### config.mk
export PLATFORM = asap7
export DESIGN_NAME = fme_interp_scheduler_flat
export DESIGN_NICKNAME = d
export VERILOG_FILES = /design/src/rtl/fme_interp_scheduler_pkg.sv /design/src/rtl/fme_interp_scheduler_if.sv /design/src/rtl/fme_interp_scheduler_arb.sv /design/src/rtl/fme_interp_scheduler.sv /design/src/flat_wrapper.sv
export SDC_FILE = /design/constraint.sdc
export NUM_CORES = 1
export LEC_CHECK = 0
export ABC_AREA = 0
export BUFFER_PORTS_ARGS = -buffer_cell BUFx4_ASAP7_75t_R
export CELL_PAD_IN_SITES_DETAIL_PLACEMENT = 1
export CELL_PAD_IN_SITES_GLOBAL_PLACEMENT = 1
export CORE_MARGIN = 0.75
export CORE_UTILIZATION = 42
export CORNER = TC
export CTS_BUF_LIST = BUFx4_ASAP7_75t_R BUFx8_ASAP7_75t_R
export DETAILED_ROUTE_END_ITERATION = 6
export GPL_ROUTABILITY_DRIVEN = 0
export PLACE_DENSITY_LB_ADDON = 0.08
export SLEW_MARGIN = 10
export SYNTH_ARGS = -nofsm -noshare
export SYNTH_HDL_FRONTEND = slang
export SYNTH_HIERARCHICAL = 1
export SYNTH_MINIMUM_KEEP_SIZE = 0
export SYNTH_SLANG_ARGS = --single-unit
### constraint.sdc
# times in ps, capacitances in fF
create_clock -name clock -period 438 [get_ports clock]
set_input_delay 21.9 -clock clock [delete_from_list [all_inputs] [get_ports clock]]
set_output_delay 21.9 -clock clock [all_outputs]
set_load 0.5 [all_outputs]
### src/rtl/fme_interp_scheduler_pkg.sv
// Shared types and constants for the FME interpolation scheduler.
// Imported by the bus interface, the round-robin arbiter and the scheduler top.
package fme_sched_pkg;

  typedef enum logic [2:0] {
    IDLE,
    GRANT,
    FETCH,
    DRAIN,
    RUN,
    DONE
  } state_e;

  localparam int unsigned REQ0 = 0;
  localparam int unsigned REQ1 = 1;

  localparam int unsigned SCHED_ROWS = 21;
  localparam int unsigned ROW_CNT_W  = $clog2(SCHED_ROWS);

endpackage

### src/rtl/fme_interp_scheduler_if.sv
// Requester, search-window memory and interpolation-engine signals of the scheduler.
// master = scheduler side, slave = requesters/memory/engine side.
interface fme_interp_scheduler_if
  import fme_sched_pkg::*;
#(
  parameter int unsigned DATAWIDTH = 8,
  parameter int unsigned ADDRWIDTH = 10
) ();

  logic [1:0]           req;
  logic [ADDRWIDTH-1:0] base_addr_0;
  logic [ADDRWIDTH-1:0] base_addr_1;
  logic [1:0]           grant;
  logic [1:0]           done;
  logic                 busy;

  logic                 mem_rd_en;
  logic [ADDRWIDTH-1:0] mem_addr;
  logic [DATAWIDTH-1:0] mem_rdata;
  logic [DATAWIDTH-1:0] row_data;
  logic                 row_valid;
  logic [ROW_CNT_W-1:0] row_index;

  logic                 interp_enable;
  logic                 ph_finished;
  logic                 pvpo_finished;
  logic                 pvso_finished;
  logic                 timeout_err;

  modport master (
    input  req, base_addr_0, base_addr_1, mem_rdata,
    input  ph_finished, pvpo_finished, pvso_finished,
    output grant, done, busy, mem_rd_en, mem_addr, row_data, row_valid, row_index,
    output interp_enable, timeout_err
  );

  modport slave (
    output req, base_addr_0, base_addr_1, mem_rdata,
    output ph_finished, pvpo_finished, pvso_finished,
    input  grant, done, busy, mem_rd_en, mem_addr, row_data, row_valid, row_index,
    input  interp_enable, timeout_err
  );

endinterface

### src/rtl/fme_interp_scheduler_arb.sv
// Two-way round-robin arbiter: with both requests pending, the requester not served
// last wins; the served pointer records the current grant when update is strobed.
module fme_rr_arbiter2
  import fme_sched_pkg::*;
(
  input  logic       clock,
  input  logic       reset,
  input  logic [1:0] req,
  input  logic       update,
  output logic [1:0] grant
);

  logic last_q, last_d;

  always_comb begin
    grant       = 2'b00;
    grant[REQ0] = req[REQ0] & (~req[REQ1] | (last_q == 1'(REQ1)));
    grant[REQ1] = req[REQ1] & (~req[REQ0] | (last_q == 1'(REQ0)));
  end

  always_comb begin
    last_d = last_q;
    if (update && (grant != 2'b00)) begin
      last_d = grant[REQ1];
    end
  end

  // Pointer starts at requester 1 so requester 0 wins the first contended grant.
  always_ff @(posedge clock) begin
    if (!reset) begin
      last_q <= 1'(REQ1);
    end else begin
      last_q <= last_d;
    end
  end

endmodule

### src/rtl/fme_interp_scheduler.sv
// Shares one interpolation engine between two search requesters: arbitrate, fetch rows,
// start the engine, wait for its three phases. Optional watchdog: FME_SCHED_WATCHDOG_EN.
module fme_interp_scheduler
  import fme_sched_pkg::*;
#(
  parameter int unsigned DATAWIDTH  = 8,
  parameter int unsigned ADDRWIDTH  = 10,
  parameter int unsigned ROWS       = SCHED_ROWS,
  parameter int unsigned ROW_STRIDE = 32,
  parameter int unsigned TIMEOUT    = 255
) (
  input logic                   clock,
  input logic                   reset,
  fme_interp_scheduler_if.master bus
);

  localparam logic [ROW_CNT_W-1:0] ROW_LAST = ROW_CNT_W'(ROWS - 1);
  localparam logic [ROW_CNT_W-1:0] ROW_ONE  = ROW_CNT_W'(1);
  localparam logic [ADDRWIDTH-1:0] STRIDE   = ADDRWIDTH'(ROW_STRIDE);

  state_e               state_q, state_d;
  logic [1:0]           grant_q, grant_d;
  logic [ADDRWIDTH-1:0] addr_q, addr_d;
  logic [ROW_CNT_W-1:0] row_cnt_q, row_cnt_d;
  logic                 row_valid_q, row_valid_d;
  logic [ROW_CNT_W-1:0] row_index_q, row_index_d;
  logic [2:0]           flags_q, flags_d;

  logic [2:0]           fin_now;
  logic                 all_done;
  logic                 wd_expired;
  logic                 run_exit;
  logic                 fetching;
  logic [1:0]           arb_req, arb_grant;
  logic [DATAWIDTH-1:0] row_data;

  // Outside IDLE the arbiter only sees the owner, so its update records who was served.
  assign arb_req  = (state_q == IDLE) ? bus.req : grant_q;
  assign fin_now  = {bus.pvso_finished, bus.pvpo_finished, bus.ph_finished};
  assign all_done = &(flags_q | fin_now);
  assign run_exit = (state_q == RUN) && (all_done || wd_expired);
  assign fetching = (state_q == FETCH);

  fme_rr_arbiter2 u_arb (
    .clock  (clock),
    .reset  (reset),
    .req    (arb_req),
    .update (run_exit),
    .grant  (arb_grant)
  );

  always_comb begin
    state_d     = state_q;
    grant_d     = grant_q;
    addr_d      = addr_q;
    row_cnt_d   = row_cnt_q;
    flags_d     = flags_q;
    row_valid_d = fetching;
    row_index_d = fetching ? row_cnt_q : '0;

    unique case (state_q)
      IDLE: begin
        if (bus.req != 2'b00) begin
          state_d = GRANT;
          grant_d = arb_grant;
        end
      end
      GRANT: begin
        addr_d    = grant_q[REQ1] ? bus.base_addr_1 : bus.base_addr_0;
        row_cnt_d = '0;
        flags_d   = '0;
        state_d   = FETCH;
      end
      FETCH: begin
        addr_d    = addr_q + STRIDE;
        row_cnt_d = row_cnt_q + ROW_ONE;
        if (row_cnt_q == ROW_LAST) begin
          state_d = DRAIN;
        end
      end
      DRAIN: begin
        state_d = RUN;
      end
      RUN: begin
        flags_d = flags_q | fin_now;
        if (run_exit) begin
          state_d = DONE;
        end
      end
      DONE: begin
        grant_d = 2'b00;
        state_d = IDLE;
      end
      default: begin
        grant_d = 2'b00;
        state_d = IDLE;
      end
    endcase
  end

  always_ff @(posedge clock) begin
    if (!reset) begin
      state_q     <= IDLE;
      grant_q     <= 2'b00;
      addr_q      <= '0;
      row_cnt_q   <= '0;
      row_valid_q <= 1'b0;
      row_index_q <= '0;
      flags_q     <= '0;
    end else begin
      state_q     <= state_d;
      grant_q     <= grant_d;
      addr_q      <= addr_d;
      row_cnt_q   <= row_cnt_d;
      row_valid_q <= row_valid_d;
      row_index_q <= row_index_d;
      flags_q     <= flags_d;
    end
  end

`ifdef FME_SCHED_WATCHDOG_EN
  localparam logic [7:0] WD_LIMIT = 8'(TIMEOUT);

  logic [7:0] wd_cnt_q, wd_cnt_d;
  logic       timeout_err_q, timeout_err_d;

  always_comb begin
    wd_cnt_d = wd_cnt_q;
    if (state_q == DRAIN) begin
      wd_cnt_d = '0;
    end else if (state_q == RUN) begin
      wd_cnt_d = wd_cnt_q + 8'd1;
    end
  end

  assign wd_expired    = (state_q == RUN) && (wd_cnt_d == WD_LIMIT) && !all_done;
  assign timeout_err_d = timeout_err_q | wd_expired;

  always_ff @(posedge clock) begin
    if (!reset) begin
      wd_cnt_q      <= '0;
      timeout_err_q <= 1'b0;
    end else begin
      wd_cnt_q      <= wd_cnt_d;
      timeout_err_q <= timeout_err_d;
    end
  end

  assign bus.timeout_err = timeout_err_q;
`else
  assign wd_expired      = 1'b0;
  assign bus.timeout_err = 1'b0;
`endif

  // Memory read data is forwarded untouched alongside row_valid.
  assign row_data          = bus.mem_rdata;
  assign bus.row_data      = row_data;

  assign bus.grant         = grant_q;
  assign bus.done          = (state_q == DONE) ? grant_q : 2'b00;
  assign bus.busy          = (state_q != IDLE);
  assign bus.mem_rd_en     = fetching;
  assign bus.mem_addr      = fetching ? addr_q : '0;
  assign bus.row_valid     = row_valid_q;
  assign bus.row_index     = row_index_q;
  assign bus.interp_enable = (state_q == DRAIN);

endmodule

### src/flat_wrapper.sv
// flat-port wrapper written by rule: the top's interface ports become plain ports
module fme_interp_scheduler_flat import fme_sched_pkg::*;
#(
  parameter int unsigned DATAWIDTH  = 8,
  parameter int unsigned ADDRWIDTH  = 10,
  parameter int unsigned ROWS       = SCHED_ROWS,
  parameter int unsigned ROW_STRIDE = 32,
  parameter int unsigned TIMEOUT    = 255
)
  (clock, reset, bus_req, bus_base_addr_0, bus_base_addr_1, bus_mem_rdata, bus_ph_finished, bus_pvpo_finished, bus_pvso_finished, bus_grant, bus_done, bus_busy, bus_mem_rd_en, bus_mem_addr, bus_row_data, bus_row_valid, bus_row_index, bus_interp_enable, bus_timeout_err);
  fme_interp_scheduler_if #(.DATAWIDTH(DATAWIDTH), .ADDRWIDTH(ADDRWIDTH)) bus_i ();
  input logic clock;
  input logic reset;
  input wire logic [$bits(bus_i.req)-1:0] bus_req;
  input wire logic [$bits(bus_i.base_addr_0)-1:0] bus_base_addr_0;
  input wire logic [$bits(bus_i.base_addr_1)-1:0] bus_base_addr_1;
  input wire logic [$bits(bus_i.mem_rdata)-1:0] bus_mem_rdata;
  input wire logic [$bits(bus_i.ph_finished)-1:0] bus_ph_finished;
  input wire logic [$bits(bus_i.pvpo_finished)-1:0] bus_pvpo_finished;
  input wire logic [$bits(bus_i.pvso_finished)-1:0] bus_pvso_finished;
  output wire logic [$bits(bus_i.grant)-1:0] bus_grant;
  output wire logic [$bits(bus_i.done)-1:0] bus_done;
  output wire logic [$bits(bus_i.busy)-1:0] bus_busy;
  output wire logic [$bits(bus_i.mem_rd_en)-1:0] bus_mem_rd_en;
  output wire logic [$bits(bus_i.mem_addr)-1:0] bus_mem_addr;
  output wire logic [$bits(bus_i.row_data)-1:0] bus_row_data;
  output wire logic [$bits(bus_i.row_valid)-1:0] bus_row_valid;
  output wire logic [$bits(bus_i.row_index)-1:0] bus_row_index;
  output wire logic [$bits(bus_i.interp_enable)-1:0] bus_interp_enable;
  output wire logic [$bits(bus_i.timeout_err)-1:0] bus_timeout_err;
  assign bus_i.req = bus_req;
  assign bus_i.base_addr_0 = bus_base_addr_0;
  assign bus_i.base_addr_1 = bus_base_addr_1;
  assign bus_i.mem_rdata = bus_mem_rdata;
  assign bus_i.ph_finished = bus_ph_finished;
  assign bus_i.pvpo_finished = bus_pvpo_finished;
  assign bus_i.pvso_finished = bus_pvso_finished;
  assign bus_grant = bus_i.grant;
  assign bus_done = bus_i.done;
  assign bus_busy = bus_i.busy;
  assign bus_mem_rd_en = bus_i.mem_rd_en;
  assign bus_mem_addr = bus_i.mem_addr;
  assign bus_row_data = bus_i.row_data;
  assign bus_row_valid = bus_i.row_valid;
  assign bus_row_index = bus_i.row_index;
  assign bus_interp_enable = bus_i.interp_enable;
  assign bus_timeout_err = bus_i.timeout_err;
  fme_interp_scheduler #(.DATAWIDTH(DATAWIDTH), .ADDRWIDTH(ADDRWIDTH), .ROWS(ROWS), .ROW_STRIDE(ROW_STRIDE), .TIMEOUT(TIMEOUT)) u_core (.clock(clock), .reset(reset), .bus(bus_i));
endmodule
# After elaboration in Yosys (flattened, before gate mapping)
# Index checks and enable logic that the tools add are counted.
[totals] output_inout_bits=32 elab_cells=54 register_bits=30
[op_classes] n_eq_ne=9 add_sub_neg=2 mux=13 bitwise_logic=9 n_reduce_logical=13
[op_table] op="$mux 10" n=2
[op_table] op="$pmux 10 s2" n=1
[op_table] op="$pmux 3 s5" n=1
[op_table] op="$add 10x6->10 const B" n=1
[op_table] op="$pmux 5 s2" n=1
[op_table] op="$mux 3" n=3
[op_table] op="$reduce_bool 2->1" n=4
[op_table] op="$eq 3x2->1 const B" n=2
[op_table] op="$eq 3x3->1 const B" n=2
[op_table] op="$mux 2" n=3
[op_table] op="$ne 2x2->1 const B" n=3
[op_table] op="$pmux 3 s2" n=1
[op_table] op="$reduce_and 3->1" n=2
[op_table] op="$add 5x1->5 const B" n=1
[op_table] op="$eq 5x5->1 const B" n=1
[op_table] op="$not 1->1" n=4
[op_table] op="$pmux 2 s2" n=1
[op_table] op="$reduce_and 2->1" n=2
[op_table] op="$reduce_or 4->1" n=1
[op_table] op="$eq 3x1->1 const B" n=1
[op_table] op="$logic_not 3->1" n=1
[op_table] op="$or 3x3->3" n=1
[op_table] op="$reduce_bool 3->1" n=1
[op_table] op="$and 1x1->1" n=2
[op_table] op="other kinds (2)" n=4

# Longest topological paths before layout
# Gate-level depths: netlist of the first run.
[depth] ltp_word=7 ltp_mapped=7 depth_no_buf=6

# Hierarchy
# The synthesis of the first run kept the hierarchy.
[modules_own_cells] module="fme_interp_scheduler" n_inst=1 cells_each=196 seq_area_each_um2=8.456 area_per_inst_um2=23.430
[modules_own_cells] module="fme_rr_arbiter2" n_inst=1 cells_each=8 seq_area_each_um2=0.292 area_per_inst_um2=0.948

# Worst setup path before layout of the first run
# Ideal clock, no wire load.
[synth_timing] path_kind="register -> register" start="reg u_core.state_q[1]" end="reg u_core.grant_q[1] (netlist: u_core/bus.grant[1])" path_buffers=1 period_less_slack_ps=232.3 arrival_ps=211.9 t_required_ps=417.6 path_stages_with_launch=8 setup_time_ps=20.4 setup_slack_ps=205.7 path_cell_list="DFFHQNx1 BUFx3 AND3x1 NOR2x1 AO21x1 INVx1 OA21x2 AO32x1"
[synth_via] elab_chain_cells=7
[synth_lines] item="start, declared" line_no="fme_interp_scheduler.sv:21" source="state_e state_q, state_d;"
[synth_lines] item="start signal, assigned" line_no="fme_interp_scheduler.sv:111" source="state_q <= state_d;"
[synth_lines] item="$logic_not 3->1" line_no="fme_interp_scheduler.sv:38" source="assign arb_req = (state_q == IDLE) ? bus.req : grant_q;"
[synth_lines] item="$mux 2" line_no="fme_interp_scheduler.sv:38"
[synth_lines] item="via u_core.arb_req[0]" line_no="fme_interp_scheduler.sv:34" source="logic [1:0] arb_req, arb_grant;"
[synth_lines] item="$not 1->1" line_no="fme_interp_scheduler_arb.sv:18" source="grant[REQ1] = req[REQ1] & (~req[REQ0] | (last_q == 1'(REQ0)));"
[synth_lines] item="$or 1x1->1" line_no="fme_interp_scheduler_arb.sv:18"
[synth_lines] item="$and 1x1->1" line_no="fme_interp_scheduler_arb.sv:18"
[synth_lines] item="via u_core.arb_grant[1]" line_no="fme_interp_scheduler.sv:34"
[synth_lines] item="$mux 2" line_no="fme_interp_scheduler.sv:63" source="if (bus.req != 2'b00) begin"
[synth_lines] item="$pmux 2 s2" line_no="fme_interp_scheduler.sv:61" source="unique case (state_q)"
[synth_lines] item="end signal, assigned" line_no="fme_interp_scheduler.sv:112" source="grant_q <= grant_d;"
[synth_lines] item="end, declared" line_no="fme_interp_scheduler.sv:22" source="logic [1:0] grant_q, grant_d;"
# The timed path passes the listed nets, and every way through them passes these cells. The select of a mux whose other input is x is not followed.
# A chain may end at the register's enable or synchronous reset.

# Final worst setup path of the first run
[layout_timing] start="reg u_core.state_q[2]" end="out bus_mem_addr[5]"
[layout_via] elab_chain_cells=2
[layout_lines] item="$eq 3x2->1" line_no="fme_interp_scheduler.sv:42" source="assign fetching = (state_q == FETCH);"
[layout_lines] item="$mux 10" line_no="fme_interp_scheduler.sv:163" source="assign bus.mem_addr = fetching ? addr_q : '0;"
[layout_lines] item="end, declared" line_no="flat_wrapper.sv:25" source="output wire logic [$bits(bus_i.mem_addr)-1:0] bus_mem_addr;"
# No other way between the ends.

==> results.sh, run 1 <==
export IMPL_syn_instance_count=204
export IMPL_grt_pass1_wl_um=857
export IMPL_grt_pass1_vias=2027
export IMPL_grtUsagem4_pct=3.24
export IMPL_drc=0
export IMPL_tightest_slew_ps=155
export IMPL_rsz0062_at_grt="false"
export IMPL_path_cells="INVx2 -> OR3x2 -> INVx3 -> AND2x2 -> BUFx4"
export IMPL_fin_area_um2=29.7
export IMPL_fmax_ghz=2.84
export IMPL_finalSetupTns_ps=0
export IMPL_coreArea_um2=55.1
export IMPL_ys_warn_count=34
export IMPL_hold_path_startpoint="reset"
export IMPL_dieArea_um2=83.1
export IMPL_antenna_cells=0
export IMPL_area_growth_pct=22.0
export IMPL_ant_nets=0
export IMPL_crit_path_start_kind="flip-flop"
export IMPL_start_util_pct=44.2
export IMPL_arrival_ps=330
export IMPL_critPathRequiredTime_ps=416
export IMPL_critPathKind="reg -> out"
export IMPL_dpl_cell_area_um2=29.0
export IMPL_grt_start_max_net_pins=35
export IMPL_setup_viol=0
export IMPL_min_path_cells=2
export IMPL_fp_row_count=27
export IMPL_cts_max_path_buffers=2
export IMPL_drive_above_1_share_pct=45.0
export IMPL_p_total_mw=0.316
export IMPL_cts_setup_buffers=0
export IMPL_endpoint_kind="output pin"
export IMPL_dieWidth_um=9.12
export IMPL_viasPerCell=6.45
export IMPL_first_pass_iters=3
export IMPL_synth_top_area_share_pct=35.9
export IMPL_ys_flop_type="DFFHQNx1"
export IMPL_drv_cap=0
export IMPL_m3_usage_pct=16.7
export IMPL_grt_ovfl_total=0
export IMPL_path_max_fanout=17
export IMPL_syn_nets=239
export IMPL_synth_cell_types=32
export IMPL_numCtsBuffers=5
export IMPL_synth_most_common_cell="DFFHQNx1"
export IMPL_seq_area_frac_synth_pct=35.9
export IMPL_skew_ps=3.05
export IMPL_finalHoldViolations=0
export IMPL_first_iter_violations=29
export IMPL_netlist_top_cells_area="DFFHQNx1 (36%), AND2x2 (6.8%), AND3x1 (5.7%)"
export IMPL_holdPathEnd="u_core/u_arb/last_q"
export IMPL_clock_root_buffer="BUFx4"
export IMPL_worst_hold_slack_ps=9.85
export IMPL_r2r_slack_ps=140
export IMPL_io_pins=67
export IMPL_clk_pin_slew_ps=20
export IMPL_htree_levels=2
export IMPL_syn_avg_cell_area_um2=0.120
export IMPL_relSlewSlack_pct=51.6
export IMPL_cts_resized=0
export IMPL_power_density_mw_per_mm2=10600
export IMPL_clk_latency_ps=54
export IMPL_power_leakage_nw=28.5
export IMPL_rr_worst_depth=4
export IMPL_io_buffer_count=49
export IMPL_finalCritPeriodShare_pct=80.3
export IMPL_fin_cells=294
export IMPL_period_minus_slack_ps=352
export IMPL_status="completed"
export IMPL_ctsHoldBuffers=0
export IMPL_ys_seq_elements=30
export IMPL_grt_use_total_pct=8.13
export IMPL_netlist_area_um2=24.4
export IMPL_ys_async_sr_fraction_pct=0
export IMPL_die_h_um=9.12
export IMPL_hp_class="in -> reg"
export IMPL_drt_total_wl_um=506
export IMPL_cts_sinks=30
export IMPL_synth_common_cells="DFFHQNx1 (30), INVx1 (23), AND2x2 (19)"
export IMPL_wl_per_cell_um=1.72
export IMPL_fin_nets=274
export IMPL_critPathMaxStageDelay_ps=84
export IMPL_ir_drop_v=0.00237
export IMPL_via_count=1896
export IMPL_dpl_cell_count=286
export IMPL_yosysTopAreaCell="DFFHQNx1"
export IMPL_grt_use_m2_pct=16.1
export IMPL_rr_endpoint="u_core/addr_q[6]"
export IMPL_slowest_stage="DFFHQNx1"
export IMPL_grt_busiest_layer="M3"
export IMPL_dpl_hpwl_um=404
export IMPL_cts_tree="done"
export IMPL_slew_violations=0
export IMPL_r2r_start="u_core/state_q[2]"
[through the flow]
step | utilization (%) | worst slack, ps
after floorplan | - | 206
after global placement | 52.7 | 155
after detailed placement | 52.7 | 145
after CTS | 54.0 | 87.9
after global routing | 54.0 | 73.4
final | 54.0 | 86.2
[power breakdown]
group	internal, mW	switching (mW)
combinational	0.0700	0.0640
clock	0.0227	0.0288
sequential	0.110	0.0206
[sequential cells by signal, indices dropped and copies added (netlist names)]
name,flops
u_core/flags_q,3
u_core/u_arb/last_q,1
u_core/bus.row_index,5
u_core/row_cnt_q,5
u_core/state_q,3
u_core/bus.row_valid,1
u_core/bus.grant,2
u_core/addr_q,10
[cells in the final DEF (no fill, tap or decap), types with 5 or more instances in the layout]
master / count
BUFx4: 54
INVx2: 5
DFFHQNx1: 30
OR3x1: 6
OA21x2: 9
AO32x1: 5
AND2x2: 19
AND3x1: 16
NOR2x1: 12
NAND2x1: 6
OA211x2: 12
AO21x1: 15
INVx1: 23
[kinds of logic (layout without fill, tap and decap cells)]
kind of cell | Yosys count | after routing | share of synthesized area, %
AO/OA/AOI/OAI | 53 | 53 | 23.7
AND/OR/NAND/NOR | 69 | 69 | 25.6
flip-flops | 30 | 30 | 35.9
XOR/XNOR | 2 | 2 | 1.32
other | 1 | 1 | 0.179
buffers and inverters | 49 | 85 | 13.3
[worst max path at each step]
stage                                  from                   to  slack, ps  cells past startpoint
final                     u_core/state_q[2]      bus_mem_addr[5]         86                      5
after global routing      u_core/state_q[2]      bus_mem_addr[6]         73                      5
after CTS                 u_core/state_q[2]      bus_mem_addr[6]         88                      5
after detailed placement  u_core/state_q[2]     u_core/addr_q[6]        145                      4
after global placement    u_core/state_q[2]     u_core/addr_q[9]        155                      5
after floorplan           u_core/state_q[1]  u_core/bus.grant[1]        206                      7
[critical path, delay by kind of cell, from the launching register on]
kind          cells  cell delay (ps)
simple gates      2               97
buf+inv           3               90
flops             1               84
[area by class of cell]
cell class / count / area (um2)
Timing Repair Buffer: 49 / 5.00
Sequential cell: 30 / 8.75
Tie cell: 1 / 0.0437
Inverter: 28 / 1.33
Fill cell: 429 / 25.4
Clock inverter: 3 / 0.190
Multi-Input combinational cell: 124 / 12.3
Clock buffer: 5 / 0.510
Tap cell: 54 / 1.57
[metal layers]
| layer | routed length, um | share of wire (%) |
|---|---|---|
| M2 | 189 | 37 |
| M7 | 0 | 0 |
| M4 | 44 | 8.7 |
| M5 | 28 | 5.5 |
| M6 | 0 | 0 |
| M3 | 244 | 48 |
(Power assumes the default switching activity.)
==> run 2: changes to the inputs <==
--- a/config.mk
+++ b/config.mk
@@ -10,7 +10,7 @@
 export CELL_PAD_IN_SITES_DETAIL_PLACEMENT = 1
 export CELL_PAD_IN_SITES_GLOBAL_PLACEMENT = 1
 export CORE_MARGIN = 0.75
-export CORE_UTILIZATION = 42
+export CORE_UTILIZATION = 39
 export CORNER = TC
 export CTS_BUF_LIST = BUFx4_ASAP7_75t_R BUFx8_ASAP7_75t_R
 export DETAILED_ROUTE_END_ITERATION = 6
==> constraint.sdc (replaced) <==
# times in ps, capacitances in fF
create_clock -name clock -period 340 [get_ports clock]
set_input_delay 17 -clock clock [delete_from_list [all_inputs] [get_ports clock]]
set_output_delay 17 -clock clock [all_outputs]
set_load 0.5 [all_outputs]
==> run 2 against run 1 <==
Effect of this change:
- clock power is 50% higher
- hold slack worse by 5.9 ps
- final cell count is 2.7% higher
- sequential share of layout area is 0.58 points lower
- critical path depth stayed put
- final area is 2.0% higher
- worst setup slack worse by 48 ps
==> results.sh, run 2 (same netlist as run 1, synthesis figures left out) <==
export IMPL_clk_latency_ps=54
export IMPL_critPathKind="reg -> out"
export IMPL_p_total_mw=0.424
export IMPL_die_h_um=9.41
export IMPL_drive_above_1_share_pct=45.9
export IMPL_holdPathEnd="u_core/u_arb/last_q"
export IMPL_io_buffer_count=49
export IMPL_most_common_layout_cells="BUFx4 (54), DFFHQNx1 (30), INVx1 (23), AND2x2 (19), AND3x1 (16)"
export IMPL_switchingPower_mw=0.149
export IMPL_min_path_cells=2
export IMPL_dpl_cell_area_um2=29.5
export IMPL_drv_cap=0
export IMPL_arrival_ps=285
export IMPL_rsz0062_at_grt="false"
export IMPL_ir_drop_v=0.00371
export IMPL_dpl_hpwl_um=390
export IMPL_r2r_slack_ps=80
export IMPL_ctsHoldBuffers=0
export IMPL_cts_resized=0
export IMPL_finalSetupTns_ps=0
export IMPL_wl_m4_um=41
export IMPL_first_pass_iters=2
export IMPL_swShare_pct=35.1
export IMPL_final_util_pct=49.1
export IMPL_clk_pin_slew_ps=21
export IMPL_cts_max_path_buffers=2
export IMPL_area_growth_pct=24.5
export IMPL_p_comb_share_pct=43.2
export IMPL_layout_commonest_cell="BUFx4"
export IMPL_cts_sinks=30
export IMPL_viasPerCell=6.22
export IMPL_grt_pass1_wl_um=858
export IMPL_hold_path_startpoint="reset"
export IMPL_slew_violations=0
export IMPL_fp_row_count=29
export IMPL_fmax_ghz=3.32
export IMPL_io_pins=67
export IMPL_clock_root_buffer="BUFx4"
export IMPL_cts_tree="done"
export IMPL_r2r_start="u_core/state_q[0]"
export IMPL_clkPwrFrac_pct=18.2
export IMPL_ant_nets=0
export IMPL_fin_nets=278
export IMPL_wl_per_cell_um=1.69
export IMPL_worst_hold_slack_ps=3.95
export IMPL_setup_viol=0
export IMPL_fin_cells=302
export IMPL_skew_ps=3.06
export IMPL_htree_levels=2
export IMPL_grt_start_max_net_pins=35
export IMPL_numCtsBuffers=5
export IMPL_finalCritPeriodShare_pct=88.7
export IMPL_cts_setup_buffers=0
export IMPL_hp_class="in -> reg"
export IMPL_fin_area_um2=30.3
export IMPL_top_register="u_core/addr_q"
export IMPL_dieWidth_um=9.41
export IMPL_pre_cts_ws_ps=80.5
export IMPL_p_int_mw=0.275
export IMPL_power_leakage_nw=29.4
export IMPL_critPathRequiredTime_ps=323
export IMPL_status="completed"
export IMPL_p_seq_share_pct=38.6
export IMPL_largest_reg_flops=10
export IMPL_dieArea_um2=88.5
export IMPL_rr_worst_depth=4
export IMPL_drt_total_wl_um=511
export IMPL_setup_slack_ps=38.4
export IMPL_grt_pass1_vias=1861
export IMPL_dpl_cell_count=294
export IMPL_endpoint_kind="output pin"
export IMPL_finalHoldViolations=0
export IMPL_coreArea_um2=61.7
export IMPL_crit_path_start_kind="flip-flop"
export IMPL_period_minus_slack_ps=302
export IMPL_drt_m2_wl_um=205
export IMPL_grt_ovfl_total=0
export IMPL_drc=0
export IMPL_path_max_fanout=16
export IMPL_tightest_slew_ps=124
export IMPL_via_count=1878
export IMPL_wl_m3_um=238
export IMPL_relSlewSlack_pct=61.4
export IMPL_antenna_cells=0
export IMPL_grt_use_total_pct=7.57
export IMPL_rr_endpoint="u_core/addr_q[2]"
export IMPL_first_iter_violations=24
export IMPL_start_util_pct=39.5
export IMPL_power_density_mw_per_mm2=14000
==> run 2: changes by cell type in the layout (fill, tap and decap cells not counted) <==
cell   change
BUFx3      +4
BUFx8      +1
INVx2      -1
INVx3      -1
INVx4      +1
==> run 2: per-layer routing <==
layer  global-route usage, %  part of all wire [%]  vias to the layer above
M1                         -                     -                      760
M7                         0                     0                        -
M2                      15.9                    40                      969
M5                      3.07                   4.9                        4
M6                     0.153                     0                        0
M3                      14.8                    47                      107
M4                      3.08                   8.0                       38
==> run 2: final cells by class <==
type | instances | area, um2
sequential | 30 | 8.75
tie | 1 | 0.0437
clock buffer | 6 | 0.685
fill | 434 | 31.4
timing repair buffer | 53 | 5.35
clock inverter | 2 | 0.146
tap | 58 | 1.69
multi-input combinational | 124 | 12.3
inverter | 28 | 1.33
==> run 2: power groups by stage <==
stage	clock network, mW	logic (mW)	registers (mW)
final	0.0771	0.183	0.164
after global routing	0.0819	0.194	0.166
after CTS	0.0783	0.184	0.164
after detailed placement	0	0.183	0.169
after global placement	0	0.181	0.168
after floorplan	0	0.162	0.160
==> run 2: worst max-delay path, stage by stage, from the launching register on <==
cell and delay [ps]:
DFFHQNx1 82, INVx2 24, OR3x2 43, BUFx3 37, NOR2x1 16, BUFx4 26
==> run 2: how the worst max path moves through the flow <==
stage	end	start	slack, ps	depth (start not counted)
6_report	bus_mem_addr[2]	u_core/state_q[0]	38	5
5_1_grt	bus_mem_addr[3]	u_core/state_q[0]	24	5
4_1_cts	bus_mem_addr[3]	u_core/state_q[0]	37	5
3_5_place_dp	u_core/addr_q[2]	u_core/state_q[0]	80	4
3_3_place_gp	u_core/addr_q[2]	u_core/state_q[0]	86	4
2_1_floorplan	u_core/bus.grant[1]	u_core/state_q[1]	108	7
==> run 3: changes to the inputs <==
--- a/config.mk
+++ b/config.mk
@@ -19,6 +19,4 @@
 export SLEW_MARGIN = 10
 export SYNTH_ARGS = -nofsm -noshare
 export SYNTH_HDL_FRONTEND = slang
-export SYNTH_HIERARCHICAL = 1
-export SYNTH_MINIMUM_KEEP_SIZE = 0
 export SYNTH_SLANG_ARGS = --single-unit
==> run 3 against run 2 <==
Effect of this change:
- power is 27% lower
- flip-flop and latch count stayed put
- via count is 5.1% lower
- critical endpoint is now bus_mem_addr[6]
- die area is 0.94% higher
- worst setup slack worse by 25 ps
- sequential share of layout area is 0.15 points higher
- wire length is 3.3% higher
- largest power group is now registers
==> results.sh, run 3 <==
export IMPL_status="completed"
export IMPL_synth_top_area_share_pct=35.5
export IMPL_relSlewSlack_pct=67.8
export IMPL_netlist_top_cells_area="DFFHQNx1 (35%), AND2x2 (6.0%), NOR2x1 (6.0%)"
export IMPL_setup_viol=0
export IMPL_viasPerCell=5.98
export IMPL_rr_worst_depth=5
export IMPL_antenna_cells=0
export IMPL_pre_cts_ws_ps=64.2
export IMPL_die_h_um=9.45
export IMPL_drt_m2_wl_um=201
export IMPL_cts_setup_buffers=0
export IMPL_syn_instance_count=203
export IMPL_drv_cap=0
export IMPL_ys_warn_count=1
export IMPL_path_max_fanout=10
export IMPL_ys_flop_type="DFFHQNx1"
export IMPL_drt_total_wl_um=528
export IMPL_dpl_cell_area_um2=29.4
export IMPL_coreArea_um2=62.2
export IMPL_grt_use_m2_pct=14.8
export IMPL_critPathKind="reg -> out"
export IMPL_hp_class="in -> reg"
export IMPL_finalHoldViolations=0
export IMPL_skew_ps=2.64
export IMPL_min_path_cells=2
export IMPL_final_util_pct=48.7
export IMPL_htree_levels=2
export IMPL_slew_violations=0
export IMPL_dpl_hpwl_um=413
export IMPL_yosysTopAreaCell="DFFHQNx1"
export IMPL_startpoint="u_core.state_q[0]"
export IMPL_finalSetupTns_ps=0
export IMPL_grtUsagem4_pct=3.20
export IMPL_dieArea_um2=89.3
export IMPL_holdPathEnd="u_core.state_q[1]"
export IMPL_dpl_cell_count=290
export IMPL_grt_pass1_vias=1778
export IMPL_top_register="u_core.addr_q"
export IMPL_clock_root_buffer="BUFx4"
export IMPL_dieWidth_um=9.45
export IMPL_most_common_layout_cells="BUFx4 (55), DFFHQNx1 (29), INVx1 (23), NOR2x1 (17), AND2x2 (17)"
export IMPL_cts_tree="done"
export IMPL_synth_common_cells="DFFHQNx1 (30), INVx1 (23), AND2x2 (17), NOR2x1 (17)"
export IMPL_tightest_slew_ps=103
export IMPL_grt_ovfl_total=0
export IMPL_clk_pin_slew_ps=19
export IMPL_finalCritPeriodShare_pct=95.9
export IMPL_setup_slack_ps=13.9
export IMPL_critPathMaxStageDelay_ps=82
export IMPL_fin_cells=298
export IMPL_cts_max_path_buffers=2
export IMPL_fp_row_count=29
export IMPL_start_util_pct=39.7
export IMPL_wl_m4_um=45
export IMPL_grt_use_total_pct=7.36
export IMPL_p_total_mw=0.310
export IMPL_path_cells="INVx3 -> OR3x1 -> BUFx3 -> NOR2x1 -> BUFx4"
export IMPL_synth_most_common_cell="DFFHQNx1"
export IMPL_synth_cell_types=34
export IMPL_first_pass_iters=5
export IMPL_grt_pass1_wl_um=824
export IMPL_fmax_ghz=3.07
export IMPL_grt_start_max_net_pins=28
export IMPL_crit_path_start_kind="flip-flop"
export IMPL_r2r_start="u_core.state_q[1]"
export IMPL_wl_m3_um=249
export IMPL_io_pins=67
export IMPL_largest_reg_flops=10
export IMPL_drc=0
export IMPL_endpoint_kind="output pin"
export IMPL_drive_above_1_share_pct=43.8
export IMPL_syn_avg_cell_area_um2=0.121
export IMPL_r2r_slack_ps=71
export IMPL_power_leakage_nw=28.5
export IMPL_netlist_area_um2=24.7
export IMPL_rr_endpoint="u_core.addr_q[7]"
export IMPL_grt_busiest_layer="M2"
export IMPL_ant_nets=0
export IMPL_period_minus_slack_ps=326
export IMPL_area_growth_pct=22.6
export IMPL_power_density_mw_per_mm2=10300
export IMPL_first_iter_violations=23
export IMPL_via_count=1783
export IMPL_ys_seq_elements=30
export IMPL_io_buffer_count=49
export IMPL_m3_usage_pct=14.7
export IMPL_arrival_ps=309
export IMPL_clk_latency_ps=53
export IMPL_critPathRequiredTime_ps=323
export IMPL_cts_sinks=30
export IMPL_hold_path_startpoint="reset"
export IMPL_wl_per_cell_um=1.77
export IMPL_slowest_stage="DFFHQNx2"
export IMPL_syn_nets=238
export IMPL_cts_resized=0
export IMPL_ys_async_sr_fraction_pct=0
export IMPL_worst_hold_slack_ps=7.88
export IMPL_ir_drop_v=0.00224
export IMPL_layout_commonest_cell="BUFx4"
export IMPL_seq_area_frac_synth_pct=35.5
export IMPL_rsz0062_at_grt="false"
export IMPL_numCtsBuffers=5
export IMPL_fin_nets=274
export IMPL_ctsHoldBuffers=0
export IMPL_fin_area_um2=30.2
run 3: cells by family after synthesis:
logic type	synth area share, %
simple gates	26.3
buf+inv	14.4
other cells	0.177
xor+xnor	1.30
compound gates	22.4
flops	35.5
run 3: routing by layer:
layer | share of wire, % | vias up
M1 | - | 737
M6 | 0 | 0
M3 | 47 | 88
M2 | 38 | 906
M5 | 5.7 | 0
M7 | 0 | -
M4 | 8.5 | 52
run 3: cell type report:
type / instances / area (um2)
Clock inverter: 1 / 0.0583
Tie cell: 1 / 0.0437
Inverter: 26 / 1.31
Sequential cell: 30 / 8.76
Clock buffer: 7 / 0.787
Fill cell: 447 / 31.9
Multi-Input combinational cell: 123 / 12.3
Timing Repair Buffer: 52 / 5.26
Tap cell: 58 / 1.69
run 3: worst max-delay path by stage:
stage	endpoint	slack, ps	cells after the start
floorplan	u_core.row_cnt_q[4]	110	9
global placement	u_core.addr_q[9]	70	5
detailed placement	bus_mem_addr[4]	64	5
CTS	bus_mem_addr[4]	3	5
global route	bus_mem_addr[6]	4	5
finish	bus_mem_addr[6]	14	5
run 3: critical path: cells and delay by family (launching register included):
kind | cells | cell delay (ps)
DFF | 1 | 82
buffers and inverters | 3 | 94
and+or+nand+nor | 2 | 75
run 3: report_power, final:
part | internal [mW] | switching, mW | total [mW]
Combinational | 0.0515 | 0.0436 | 0.0951
Sequential | 0.122 | 0.0147 | 0.137
Clock | 0.0422 | 0.0361 | 0.0783
